## config.mk

```make
export PLATFORM = asap7
export DESIGN_NAME = program_loader
export DESIGN_NICKNAME = d
export VERILOG_FILES = /design/src/rtl/miyajiro_pkg.sv /design/src/rtl/uart_rx.sv /design/src/rtl/program_loader.sv
export SDC_FILE = /design/constraint.sdc
export NUM_CORES = 1
export LEC_CHECK = 0
export ABC_AREA = 1
export BUFFER_PORTS_ARGS = -buffer_cell BUFx2_ASAP7_75t_R
export CORE_UTILIZATION = 61
export CORNER = TC
export CTS_BUF_LIST = BUFx4_ASAP7_75t_R BUFx8_ASAP7_75t_R BUFx16f_ASAP7_75t_R
export DETAILED_ROUTE_END_ITERATION = 16
export MAX_ROUTING_LAYER = M5
export PLACE_DENSITY = 0.82
export SETUP_SLACK_MARGIN = 15.0
export SLEW_MARGIN = 30
export SYNTH_ARGS = -nofsm -noshare
export SYNTH_HDL_FRONTEND = slang
export SYNTH_SLANG_ARGS = --single-unit
```

## constraint.sdc

```tcl
# times in ps, capacitances in fF
create_clock -name clk -period 495 [get_ports clk]
set_input_delay 24.75 -clock clk [delete_from_list [all_inputs] [get_ports clk]]
set_output_delay 24.75 -clock clk [all_outputs]
set_load 10 [all_outputs]
```

## src/rtl/miyajiro_pkg.sv

```systemverilog
// Shared types for the program loader: load/receiver state encodings,
// the debug state bundle and the default baud divisor.
package miyajiro_pkg;

    // 100 MHz system clock, 115200 baud
    localparam int DEFAULT_CLKS_PER_BIT = 868;

    typedef enum logic [1:0] {
        ST_HEADER  = 2'd0,
        ST_PAYLOAD = 2'd1,
        ST_DONE    = 2'd2,
        ST_ERROR   = 2'd3
    } load_state_t;

    typedef enum logic [1:0] {
        RX_IDLE  = 2'd0,
        RX_START = 2'd1,
        RX_DATA  = 2'd2,
        RX_STOP  = 2'd3
    } rx_state_t;

    typedef struct packed {
        load_state_t load;
        rx_state_t   rx;
    } dbg_state_t;

endpackage

```

## src/rtl/uart_rx.sv

```systemverilog
// 8N1 bit-level receiver with a 2-flop input synchronizer.
// byte_valid / frame_err are one-cycle strobes with no backpressure: the consumer samples them the cycle they are high.
module uart_rx
    import miyajiro_pkg::*;
#(
    parameter int CLKS_PER_BIT = DEFAULT_CLKS_PER_BIT
) (
    input  logic       clk,
    input  logic       reset_n,
    input  logic       rx_in,
    output logic [7:0] byte_data,
    output logic       byte_valid,
    output logic       frame_err,
    output rx_state_t  dbg_state
);

    localparam int               CNT_W     = $clog2(CLKS_PER_BIT + 1);
    localparam logic [CNT_W-1:0] FULL_LAST = CNT_W'(CLKS_PER_BIT - 1);
    localparam logic [CNT_W-1:0] HALF_LAST = CNT_W'(CLKS_PER_BIT / 2 - 1);

    logic [1:0]       r_sync;
    logic             r_rx_prev;
    rx_state_t        r_state;
    logic [CNT_W-1:0] r_clk_cnt;
    logic [2:0]       r_bit_cnt;
    logic [7:0]       r_shift;
    logic             w_rx;

    assign w_rx      = r_sync[1];
    assign dbg_state = r_state;

    // Synchronizer and edge history reset high so reset release never looks like a start bit
    always_ff @(posedge clk or negedge reset_n) begin
        if (!reset_n) begin
            r_sync     <= 2'b11;
            r_rx_prev  <= 1'b1;
            r_state    <= RX_IDLE;
            r_clk_cnt  <= '0;
            r_bit_cnt  <= '0;
            r_shift    <= '0;
            byte_data  <= '0;
            byte_valid <= 1'b0;
            frame_err  <= 1'b0;
        end else begin
            r_sync     <= {r_sync[0], rx_in};
            r_rx_prev  <= w_rx;
            byte_valid <= 1'b0;
            frame_err  <= 1'b0;
            case (r_state)
                RX_IDLE: begin
                    r_clk_cnt <= '0;
                    r_bit_cnt <= '0;
                    if (r_rx_prev && !w_rx) r_state <= RX_START;
                end
                RX_START: begin
                    if (r_clk_cnt == HALF_LAST) begin
                        r_clk_cnt <= '0;
                        r_state   <= w_rx ? RX_IDLE : RX_DATA;
                    end else begin
                        r_clk_cnt <= r_clk_cnt + 1'b1;
                    end
                end
                RX_DATA: begin
                    if (r_clk_cnt == FULL_LAST) begin
                        r_clk_cnt <= '0;
                        r_shift   <= {w_rx, r_shift[7:1]};
                        r_bit_cnt <= r_bit_cnt + 1'b1;
                        if (r_bit_cnt == 3'd7) r_state <= RX_STOP;
                    end else begin
                        r_clk_cnt <= r_clk_cnt + 1'b1;
                    end
                end
                RX_STOP: begin
                    if (r_clk_cnt == FULL_LAST) begin
                        r_clk_cnt <= '0;
                        r_state   <= RX_IDLE;
                        if (w_rx) begin
                            byte_valid <= 1'b1;
                            byte_data  <= r_shift;
                        end else begin
                            frame_err  <= 1'b1;
                        end
                    end else begin
                        r_clk_cnt <= r_clk_cnt + 1'b1;
                    end
                end
                default: r_state <= RX_IDLE;
            endcase
        end
    end

endmodule

```

## src/rtl/program_loader.sv

```systemverilog
// Loads a length-prefixed little-endian word stream from UART into
// instruction memory, then releases the CPU.
module program_loader
    import miyajiro_pkg::*;
#(
    parameter int CLKS_PER_BIT = DEFAULT_CLKS_PER_BIT,
    parameter int ADDR_W       = 14
) (
    input  logic              clk,
    input  logic              reset_n,
    input  logic              uart_rx,
    output logic              imem_we,
    output logic [ADDR_W-1:0] imem_addr,
    output logic [31:0]       imem_wdata,
    output logic              cpu_start,
    output logic              load_error,
    output dbg_state_t        dbg_state
);

    localparam logic [32:0] MAX_WORDS = 33'(1) << ADDR_W;

    logic [7:0]        w_byte_data;
    logic              w_byte_valid;
    logic              w_frame_err;
    rx_state_t         w_rx_state;
    logic [31:0]       w_word;
    logic              w_last;

    load_state_t       r_state;
    logic [1:0]        r_byte_cnt;
    logic [23:0]       r_asm;
    logic [31:0]       r_count;
    logic [ADDR_W-1:0] r_word_idx;

    uart_rx #(.CLKS_PER_BIT(CLKS_PER_BIT)) u_rx (
        .clk        (clk),
        .reset_n    (reset_n),
        .rx_in      (uart_rx),
        .byte_data  (w_byte_data),
        .byte_valid (w_byte_valid),
        .frame_err  (w_frame_err),
        .dbg_state  (w_rx_state)
    );

    // r_asm holds the three earlier bytes of the word, oldest in the low byte
    assign w_word    = {w_byte_data, r_asm};
    assign w_last    = (32'(r_word_idx) == r_count - 32'd1);
    assign dbg_state = '{load: r_state, rx: w_rx_state};

    always_ff @(posedge clk or negedge reset_n) begin
        if (!reset_n) begin
            r_state    <= ST_HEADER;
            r_byte_cnt <= '0;
            r_asm      <= '0;
            r_count    <= '0;
            r_word_idx <= '0;
            imem_we    <= 1'b0;
            imem_addr  <= '0;
            imem_wdata <= '0;
            cpu_start  <= 1'b0;
            load_error <= 1'b0;
        end else begin
            imem_we <= 1'b0;
            case (r_state)
                ST_HEADER: begin
                    if (w_frame_err) begin
                        r_state    <= ST_ERROR;
                        load_error <= 1'b1;
                    end else if (w_byte_valid) begin
                        r_byte_cnt <= r_byte_cnt + 2'd1;
                        r_asm      <= {w_byte_data, r_asm[23:8]};
                        if (r_byte_cnt == 2'd3) begin
                            r_count    <= w_word;
                            r_word_idx <= '0;
                            if (w_word == 32'd0) begin
                                r_state <= ST_DONE;
                            end else if ({1'b0, w_word} > MAX_WORDS) begin
                                r_state    <= ST_ERROR;
                                load_error <= 1'b1;
                            end else begin
                                r_state <= ST_PAYLOAD;
                            end
                        end
                    end
                end
                ST_PAYLOAD: begin
                    if (w_frame_err) begin
                        r_state    <= ST_ERROR;
                        load_error <= 1'b1;
                    end else if (w_byte_valid) begin
                        r_byte_cnt <= r_byte_cnt + 2'd1;
                        r_asm      <= {w_byte_data, r_asm[23:8]};
                        if (r_byte_cnt == 2'd3) begin
                            imem_we    <= 1'b1;
                            imem_addr  <= r_word_idx;
                            imem_wdata <= w_word;
                            r_word_idx <= r_word_idx + 1'b1;
                            if (w_last) r_state <= ST_DONE;
                        end
                    end
                end
                ST_DONE:  cpu_start  <= 1'b1;
                ST_ERROR: load_error <= 1'b1;
                default:  r_state    <= ST_ERROR;
            endcase
        end
    end

endmodule
```

==> results of run 1 <==
-- where the power goes --
| part | leakage (uW) | switching [uW] | internal [uW] | total [uW] |
|---|---|---|---|---|
| logic | 0.0794 | 46.1 | 24.4 | 70.5 |
| registers | 0.0228 | 11.9 | 234 | 246 |
| clock network | 0.00978 | 171 | 247 | 418 |
| total | 0.112 | 229 | 505 | 735 |
-- worst min-delay path by stage --
stage	start	end
after floorplan	reset_n	u_rx.r_rx_prev$_DFF_PN1_
after global placement	uart_rx	u_rx.r_sync[0]$_DFF_PN1_
after detailed placement	uart_rx	u_rx.r_sync[0]$_DFF_PN1_
after CTS	reset_n	u_rx.r_clk_cnt[2]$_DFF_PN0_
after global routing	uart_rx	u_rx.r_sync[0]$_DFF_PN1_
final	uart_rx	u_rx.r_sync[0]$_DFF_PN1_
-- cell families (layout without fill, tap and decap cells) --
logic type      count (synthesis)  after routing  share of synthesized area, %
compound gates                205            205                          16.3
flops                         159            159                          48.7
buf+inv                       181            251                          7.23
simple gates                  326            326                          25.3
xor+xnor                       19             19                          2.48
other cells                     1            159                        0.0353
-- routing by layer --
layer / vias to the layer above / global-route usage (%) / wire length, um
M1: 3088 / - / -
M2: 4533 / 23.3 / 788
M3: 409 / 23.3 / 1200
M4: 61 / 2.46 / 175
M5: 0 / 2.21 / 48
M6: 0 / - / 0
M7: - / - / 0
-- worst max-delay path, stage by stage, from the launching register on --
cell and delay, ps:
DFFASRHQNx1 94, NAND2x2 39, NOR2x2 37, NAND2x2 45, NOR3x1 39, NAND2x1 20, XNOR2x2 38, NAND3x1 22
INVx1 15, NAND3x1 18, AOI21x1 13, AOI21x1 14
-- placed cells by master, fill, tap and decap left out --
cell,count
AND3x1,27
AO21x1,125
OA211x2,1
INVx4,4
INVx3,1
BUFx10,1
INVx6,1
OA21x2,16
BUFx8,1
OR3x1,5
AND2x2,20
XNOR2x2,9
BUFx4,2
DFFASRHQNx1,159
TIEHIx1,159
BUFx3,4
AOI211x1,2
NAND2x1,79
BUFx16f,16
OAI22x1,1
NAND3x1,20
AO32x1,1
INVx1,149
XOR2x1,2
AND4x1,12
AOI21x1,14
NAND2x2,6
CKINVDCx6p67,1
OAI21x1,45
NOR3x1,5
XOR2x2,8
INVx5,1
BUFx2,64
NOR2x2,4
AND5x1,8
INVx2,5
NOR2x1,140
CKINVDCx5p33,1
-- through the flow --
stage / utilization, % / hold WS, ps / cell area, um2
final: 72.1 / 5.96 / 144
after detailed placement: 68.2 / 30.2 / 136
after global routing: 72.1 / 1.67 / 144
after floorplan: - / -1.92 / 131
after CTS: 72.0 / 0.694 / 144
after global placement: 68.2 / 30.3 / 136
-- registers in the layout (all words and copies together) (netlist names), 2 cells and up --
register / cells
u_rx.r_sync: 2
r_word_idx: 14
u_rx.r_shift: 8
u_rx.byte_data: 8
u_rx.r_bit_cnt: 3
u_rx.dbg_state: 2
u_rx.r_clk_cnt: 10
r_byte_cnt: 2
imem_wdata: 32
r_count: 32
r_asm: 24
r_state: 2
imem_addr: 14
-- final cells by class --
cell class                      count  area, um2  area share, %
Sequential cell                   159       60.3           41.9
Multi-Input combinational cell    550       54.6           38.0
Tie cell                          159       6.95           4.84
Inverter                          151       6.63           4.62
Clock buffer                       18       5.41           3.76
Timing Repair Buffer               70       5.32           3.70
Tap cell                          104       3.03           2.11
Clock inverter                     12       1.49           1.03
==> summary.md, run 1 <==
| Metric | Value |
|---|---|
| Reg2Reg Depth | 11 |
| Final Power | 735 uW |
| H-tree lvl count | 4 |
| R2R Path Start | r_count[1]$_DFFE_PN0P_ |
| CTS buffer count | 17 |
| HPWL after detailed placement | 1.58 mm |
| Overall die height | 16.2 um |
| Reg2reg end | r_state[0]$_DFFE_PN0P_ |
| Share of the synthesized area in the top cell type | 48.7% |
| ANT nets after route | 0 |
| Synth area leaders | DFFASRHQNx1, NOR2x1, AO21x1 |
| Final period util | 84.8% |
| Setup Viol. Count Final | 0 |
| Starting Density | 62.1% |
| DP Worst Slack | 78.9 ps |
| CTS root buf | BUFx4 |
| Slew of the pin with the lowest slew margin | 196 ps |
| CP max FO | 8 |
| Skew-Pair Late Insertion Delay | 108 ps |
| Max Fclk | 2380 MHz |
| Library cells used by synthesis | 28 |
| Register-to-register setup slack | 75 ps |
| CP endpoint kind | flip-flop |
| Largest net degree at the start of global routing | 122 |
| Leak Pwr | 0.112 uW |
| Slew Limit Headroom | 38.7% |
| Crit path arrival time | 504 ps |
| Drt pass-1 iters | 4 |
| Kind of critical path | flip-flop to flip-flop |
| IO Count | 56 |
| Synth warn | 1 |
| Final worst setup slack | 75.1 ps |
| Yosys reg bits | 159 |
| RSZ-0062 raised after global routing | no |
| Number of setup buffers added after CTS | 0 |
| IO Port Bufs | 55 |
| Hold crit path type | input port to flip-flop |
| Area grow syn2layout | 16.0% |
| Peak VDD IR | 2.78 mV |
| Die area | 264 um2 |
| Power density over cell area | 5110 mW/mm2 |
| Mean post-synth cell area | 0.139 um2 |
| Most common cell in the netlist | DFFASRHQNx1 |
| Wire length per cell | 1.81 um |
| Vias per cell | 6.62 |
| Post-synthesis sequential area ratio | 48.7% |
| Fin nets | 1111 |
| Synth cell count leaders | DFFASRHQNx1, INVx1, NOR2x1, AO21x1, NAND2x1 |
| Die X | 16.2 um |
| Skew final | 7.73 ps |
| RePlAce Congestion | 0.613 |
| Share of cells above drive strength 1 | 14.8% |
| Post-route DRC violation count | 0 |
| Setup crit start kind | flip-flop |
| Overflow after GRT | 0 |
| Filler instances | 1031 |
| CTS tree | done |
| Setup TNS | 0 ps |
| Crit path from | r_count[1]$_DFFE_PN0P_ |
| Post-synth top area cell | DFFASRHQNx1 |
| Final cell count without fillers | 1223 |
| Maxcap violations | 0 |
| Endpoints failing hold | 0 |
| Gr usage total | 13.7% |
| Placed Cells | 1183 |
| Main synth FF type | DFFASRHQNx1 |
| Clk slew on worst S/H paths | 15 ps |
| Worst EP required | 579 ps |
| PostCTS Resize Cnt | 0 |
| Diodes inserted | 0 |
| Vias in the first global route | 7428 |
| Via count | 8091 |
| Crit path to | r_state[0]$_DFFE_PN0P_ |
| Final worst path period need | 420 ps |
| Routed WL | 2.21 mm |
| Rows | 52 |
| Clock Path Buffers | 2 |
| Hold buffer count at cts | 9 |
| # clock sinks | 159 |
| Core Area | 199 um2 |
| Synth async-reset ratio | 100% |
| Slew Limit Fails | 0 |
| Hold path depth | 6 |
| Post-Syn Instances | 891 |
| First-pass GRT wire length | 3.61 mm |
| Status | complete, no violations |
| Post-Syn Area | 124 um2 |
| DRT iter0 DRCs | 185 |
Note: power is estimated with default switching activity, not from simulation.
==> run 2: changes to the inputs <==
clock period = 420 ps   (was 495 ps; I/O delays follow)
==> summary.md, run 2 (synthesis gave the netlist of run 1 again) <==
| Metric | Value |
|---|---|
| Status | complete, no violations |
| Leak Pwr | 0.114 uW (+2.0%) |
| Maxcap violations | 0 (unchanged) |
| Placed Cells | 1193 (+0.85%) |
| Peak VDD IR | 3.75 mV (+35%) |
| M3 routed WL | 1.19 mm (-0.50%) |
| IO Count | 56 (unchanged) |
| First-pass GRT wire length | 3.60 mm (-0.28%) |
| R2R Path Start | r_count[8]$_DFFE_PN0P_ |
| Die X | 16.2 um (unchanged) |
| Post-Layout Inst Area | 144 um2 (+0.50%) |
| Slew Limit Headroom | 47.3% (+8.6 points) |
| Routed length on M2 | 759 um (-3.7%) |
| Rows | 52 (unchanged) |
| Max Fclk | 2590 MHz (+8.8%) |
| Gr usage total | 13.6% (-0.13 points) |
| Reg2Reg Depth | 11 (unchanged) |
| Biggest regs | imem_wdata x32, r_count x32, r_asm x24 |
| Crit path arrival time | 474 ps (-31 ps) |
| Power density over cell area | 5910 mW/mm2 (+16%) |
| Skew-Pair Late Insertion Delay | 106 ps (-2 ps) |
| Via count | 8178 (+1.1%) |
| Kind of critical path | flip-flop to flip-flop |
| Layer with the highest usage | M2 |
| Overflow after GRT | 0 (unchanged) |
| CTS tree | done |
| PostCTS Resize Cnt | 0 (unchanged) |
| Worst EP required | 508 ps (-72 ps) |
| GRT M2 Usage | 23.4% (+0.11 points) |
| Vias per cell | 6.63 (+0.17%) |
| Largest net degree at the start of global routing | 55 (-55%) |
| Skew final | 6.60 ps (-1.14 ps) |
| RePlAce Congestion | 0.613 (unchanged) |
| Clock Path Buffers | 2 (unchanged) |
| Endpoints failing hold | 0 (unchanged) |
| Placed Area | 137 um2 (+0.73%) |
| Register-to-register setup slack | 34 ps (-41 ps) |
| Crit path from | r_count[8]$_DFFE_PN0P_ |
| Routed WL | 2.21 mm (about the same) |
| RSZ-0062 raised after global routing | no |
| DRT iter0 DRCs | 183 (-1.1%) |
| Reg2reg end | r_state[0]$_DFFE_PN0P_ |
| CTS buffer count | 17 (unchanged) |
| Grt M3 use | 22.8% (-0.50 points) |
| Final worst path period need | 386 ps (-33.8 ps) |
| Setup TNS | 0 ps (unchanged) |
| GR Util M4 | 2.28% (-0.18 points) |
| Slew of the pin with the lowest slew margin | 169 ps (-27.5 ps) |
| Crit path to | r_state[0]$_DFFE_PN0P_ |
| DP Worst Slack | 35.4 ps (-43.5 ps) |
| Most frequent cells in the layout | DFFASRHQNx1, TIEHIx1, INVx1, NOR2x1, AO21x1 |
| CP max FO | 5 (-3) |
| Starting Density | 62.1% (unchanged) |
| Wire length per cell | 1.79 um (-0.94%) |
| Setup crit start kind | flip-flop |
| Slew Limit Fails | 0 (unchanged) |
| Hold crit path type | input port to async pin |
| Diodes inserted | 0 (unchanged) |
| ANT nets after route | 0 (unchanged) |
| Number of setup buffers added after CTS | 0 (unchanged) |
| Clk slew on worst S/H paths | 14 ps (about the same) |
| Die area | 264 um2 (unchanged) |
| Final cell count without fillers | 1234 (+0.90%) |
| Setup Viol. Count Final | 0 (unchanged) |
| Hold buffer count at cts | 11 (+2) |
| HPWL after detailed placement | 1.63 mm (+3.1%) |
| CTS root buf | BUFx4 |
| Drt pass-1 iters | 4 (unchanged) |
| Final period util | 91.9% (+7.1 points) |
| IO Port Bufs | 55 (unchanged) |
| Share of cells above drive strength 1 | 15.7% (+0.83 points) |
| Area grow syn2layout | 16.6% |
| Overall die height | 16.2 um (unchanged) |
| Post-route DRC violation count | 0 (unchanged) |
| CP endpoint kind | flip-flop |
| Routed wl M4 | 205 um (+17%) |
| Fin nets | 1122 (+0.99%) |
| Vias in the first global route | 7450 (+0.30%) |
| Final worst setup slack | 33.9 ps (-41.2 ps) |
| Core Area | 199 um2 (unchanged) |
| # clock sinks | 159 (unchanged) |
| H-tree lvl count | 4 (unchanged) |
[run 2: final cells by class]
| cell class | count | area [um2] |
|---|---|---|
| clock inverters | 11 | 1.02 |
| well taps | 104 | 3.03 |
| fillers | 1045 | 55.0 |
| multi-input cells | 550 | 54.6 |
| flip-flops and latches | 159 | 60.3 |
| inverters | 151 | 6.63 |
| repair buffers | 81 | 6.40 |
| tie cells | 159 | 6.95 |
| clock buffers | 19 | 5.51 |
[run 2: where the power goes]
group          switching, uW  internal (uW)  total (uW)  leakage (uW)
clock network            189            291         480       0.00952
logic                   54.6           29.0        83.6        0.0819
registers               14.7            276         290        0.0228
total                    259            595         854         0.114
[run 2: metrics by stage]
stage	util (%)	power [uW]	hold slack, ps
finish	72.4	854	5.57
global route	72.4	877	7.03
CTS	72.4	856	13.9
detailed placement	68.7	377	26.5
global placement	68.7	376	26.5
floorplan	-	360	-5.67
[run 2: how the worst min path moves through the flow]
stage	to	cells after the start	slack, ps
6_report	u_rx.r_clk_cnt[4]$_DFF_PN0_	5	6
5_1_grt	u_rx.r_clk_cnt[3]$_DFF_PN0_	5	7
4_1_cts	u_rx.r_sync[0]$_DFF_PN1_	7	14
3_5_place_dp	u_rx.r_sync[0]$_DFF_PN1_	1	26
3_3_place_gp	u_rx.r_sync[0]$_DFF_PN1_	1	27
2_1_floorplan	u_rx.r_rx_prev$_DFF_PN1_	0	-6
[run 2: routing by layer]
| metal | part of all wire [%] | up-vias |
|---|---|---|
| M1 | - | 3112 |
| M2 | 34 | 4524 |
| M3 | 54 | 476 |
| M4 | 9.3 | 66 |
| M5 | 2.4 | 0 |
| M6 | 0 | 0 |
| M7 | 0 | - |
[run 2: critical path: stages (launching register included)]
cell	delay, ps
DFFASRHQNx1	73
NAND2x1	39
NOR2x1	39
NAND2x1	34
NOR3x1	38
NAND2x1	23
XNOR2x2	39
NAND3x1	23
INVx1	15
NAND3x1	18
AOI21x1	13
AOI21x1	14
==> run 3: changes to the inputs <==
REMOVE_ABC_BUFFERS = 1   (was unset)
==> summary.md, run 3 (synthesis gave the netlist of run 1 again) <==
| Metric | Value |
|---|---|
| CP max FO | 5 (unchanged) |
| Status | complete, no violations |
| Endpoints failing hold | 0 (unchanged) |
| Critical-path cell list | NAND2x1 -> NOR2x1 -> NAND2x1 -> NOR3x1 -> NAND2x1 -> XNOR2x2 -> NAND3x1 -> INVx1 -> NAND3x1 -> AOI21x1 -> AOI21x1 |
| Gate power share | 9.5% (-0.3 points) |
| Skew final | 7.77 ps (+1.17 ps) |
| CP max-delay cell | DFFASRHQNx1 |
| Vias per cell | 6.66 (+0.57%) |
| Setup crit start kind | flip-flop |
| Power density over cell area | 6140 mW/mm2 (+3.8%) |
| Sequential power share | 32.4% (-1.6 points) |
| Die X | 16.2 um (unchanged) |
| Maxcap violations | 0 (unchanged) |
| Rows | 52 (unchanged) |
| Clock Path Buffers | 2 (unchanged) |
| Final worst setup slack | 31.8 ps (-2.13 ps) |
| Slew of the pin with the lowest slew margin | 198 ps (+29.1 ps) |
| Biggest regs | imem_wdata x32, r_count x32, r_asm x24 |
| Slew Limit Headroom | 38.2% (-9.1 points) |
| CTS root buf | BUFx4 |
| Final Core Density | 73.0% (+0.62 points) |
| Worst EP required | 506 ps (-2 ps) |
| Peak VDD IR | 3.28 mV (-13%) |
| Gr usage total | 14.0% (+0.40 points) |
| Kind of critical path | flip-flop to flip-flop |
| Setup TNS | 0 ps (unchanged) |
| DRT iter0 DRCs | 149 (-19%) |
| Largest net degree at the start of global routing | 50 (-9.1%) |
| DP Worst Slack | 25.5 ps (-9.98 ps) |
| Overall die height | 16.2 um (unchanged) |
| Final Power | 894 uW (+4.7%) |
| H-tree lvl count | 4 (unchanged) |
| Post-route DRC violation count | 0 (unchanged) |
| Slowest stage delay, CP | 74 ps (about the same) |
| Area grow syn2layout | 17.6% |
| Setup Viol. Count Final | 0 (unchanged) |
| Most frequent cells in the layout | DFFASRHQNx1, TIEHIx1, INVx1, NOR2x1, AO21x1 |
| Wire length per cell | 1.83 um (+2.1%) |
| Slew Limit Fails | 0 (unchanged) |
| Share of cells above drive strength 1 | 16.0% (+0.30 points) |
| Reg2Reg Depth | 11 (unchanged) |
| Clock power frac | 58.2% (+2.0 points) |
| Sw Share | 32.3% (+2.1 points) |
| Routed WL | 2.26 mm (+2.4%) |
| Placed Area | 137 um2 (-0.30%) |
| ANT nets after route | 0 (unchanged) |
| Vias in the first global route | 7621 (+2.3%) |
| Crit path arrival time | 474 ps (about the same) |
| Internal | 605 uW (+1.6%) |
| Die area | 264 um2 (unchanged) |
| CTS buffer count | 17 (unchanged) |
| Drt pass-1 iters | 4 (unchanged) |
| Skew-Pair Late Insertion Delay | 110 ps (+4 ps) |
| HPWL after detailed placement | 1.60 mm (-1.9%) |
| Fin nets | 1124 (+0.18%) |
| Hold crit path type | input port to async pin |
| Core Area | 199 um2 (unchanged) |
| IO Port Bufs | 55 (unchanged) |
| Psw | 289 uW (+12%) |
| Leak Pwr | 0.115 uW (+0.96%) |
| Register-to-register setup slack | 32 ps (-2 ps) |
| # clock sinks | 159 (unchanged) |
| Clk slew on worst S/H paths | 15 ps (about the same) |
| Most Frequent Cell on Critical Path | NAND2x1 |
| Max Fclk | 2580 MHz (-0.55%) |
| Starting Density | 62.1% (unchanged) |
| CTS tree | done |
| Diodes inserted | 0 (unchanged) |
| First-pass GRT wire length | 3.68 mm (+2.3%) |
| Overflow after GRT | 0 (unchanged) |
| RSZ-0062 raised after global routing | no |
| Via count | 8251 (+0.89%) |
| Final worst path period need | 388 ps (+2.13 ps) |
| CP endpoint kind | flip-flop |
| IO Count | 56 (unchanged) |
| Final period util | 92.4% (+0.51 points) |
| RePlAce Congestion | 0.609 (-0.70%) |
| Post-Layout Inst Area | 146 um2 (+0.86%) |
[run 3: cell types whose count changed in the layout (fill, tap and decap cells not counted), moves of 2 or more]
cell,change
CKINVDCx6p67,+2
BUFx2,+2
INVx6,+5
INVx2,-4
[run 3: worst paths after layout]
check	start	to
worst max register to register	r_count[8]$_DFFE_PN0P_	r_state[0]$_DFFE_PN0P_
max in group asynchronous	reset_n	r_count[16]$_DFFE_PN0P_
worst min-delay path	reset_n	r_count[17]$_DFFE_PN0P_
worst max-delay path	r_count[8]$_DFFE_PN0P_	r_state[0]$_DFFE_PN0P_
worst min register to register	u_rx.r_sync[0]$_DFF_PN1_	u_rx.r_sync[1]$_DFF_PN1_
min in group clk	uart_rx	u_rx.r_sync[0]$_DFF_PN1_
[run 3: metal layers]
layer  GRT usage [%]  routed length (um)  up-vias
M6                 -                   0        0
M1                 -                   -     3116
M2              24.5                 790     4600
M4              2.54                 217       53
M5              2.27                  44        0
M7                 -                   0        -
M3              23.1                1210      482
[run 3: final cells by class]
| class | instances | area (um2) |
|---|---|---|
| Tap cell | 104 | 3.03 |
| Timing Repair Buffer | 83 | 6.63 |
| Clock inverter | 14 | 2.13 |
| Multi-Input combinational cell | 550 | 54.6 |
| Tie cell | 159 | 6.95 |
| Inverter | 151 | 6.63 |
| Fill cell | 992 | 53.7 |
| Clock buffer | 18 | 5.41 |
| Sequential cell | 159 | 60.3 |
[run 3: stage by stage]
step | hold WS (ps) | cells
3_5_place_dp | 26.7 | 1189
3_3_place_gp | 26.5 | 1189
6_report | 0.433 | 1238
2_1_floorplan | -5.67 | 1019
5_1_grt | 4.33 | 1238
4_1_cts | 1.11 | 1234
[run 3: power by group through the flow]
stage / registers (uW) / logic, uW / clock network, uW
2_1_floorplan: 294 / 65.4 / 0
3_3_place_gp: 296 / 80.5 / 0
3_5_place_dp: 296 / 81.5 / 0
4_1_cts: 290 / 84.1 / 522
5_1_grt: 291 / 89.9 / 538
6_report: 289 / 84.7 / 520
[run 3: critical path, delay by kind of cell (launching register included)]
kind | cells | cell delay (ps)
simple gates | 7 | 212
flops | 1 | 74
xor+xnor | 1 | 38
compound gates | 2 | 27
buf+inv | 1 | 15
[run 3: repair_timing]
action | in CTS | in global routing
setup buffers | 0 | 4
hold buffers | 13 | 0
hold endpoints to repair | 66 | 0
endpoints found under the setup margin | 0 | 1
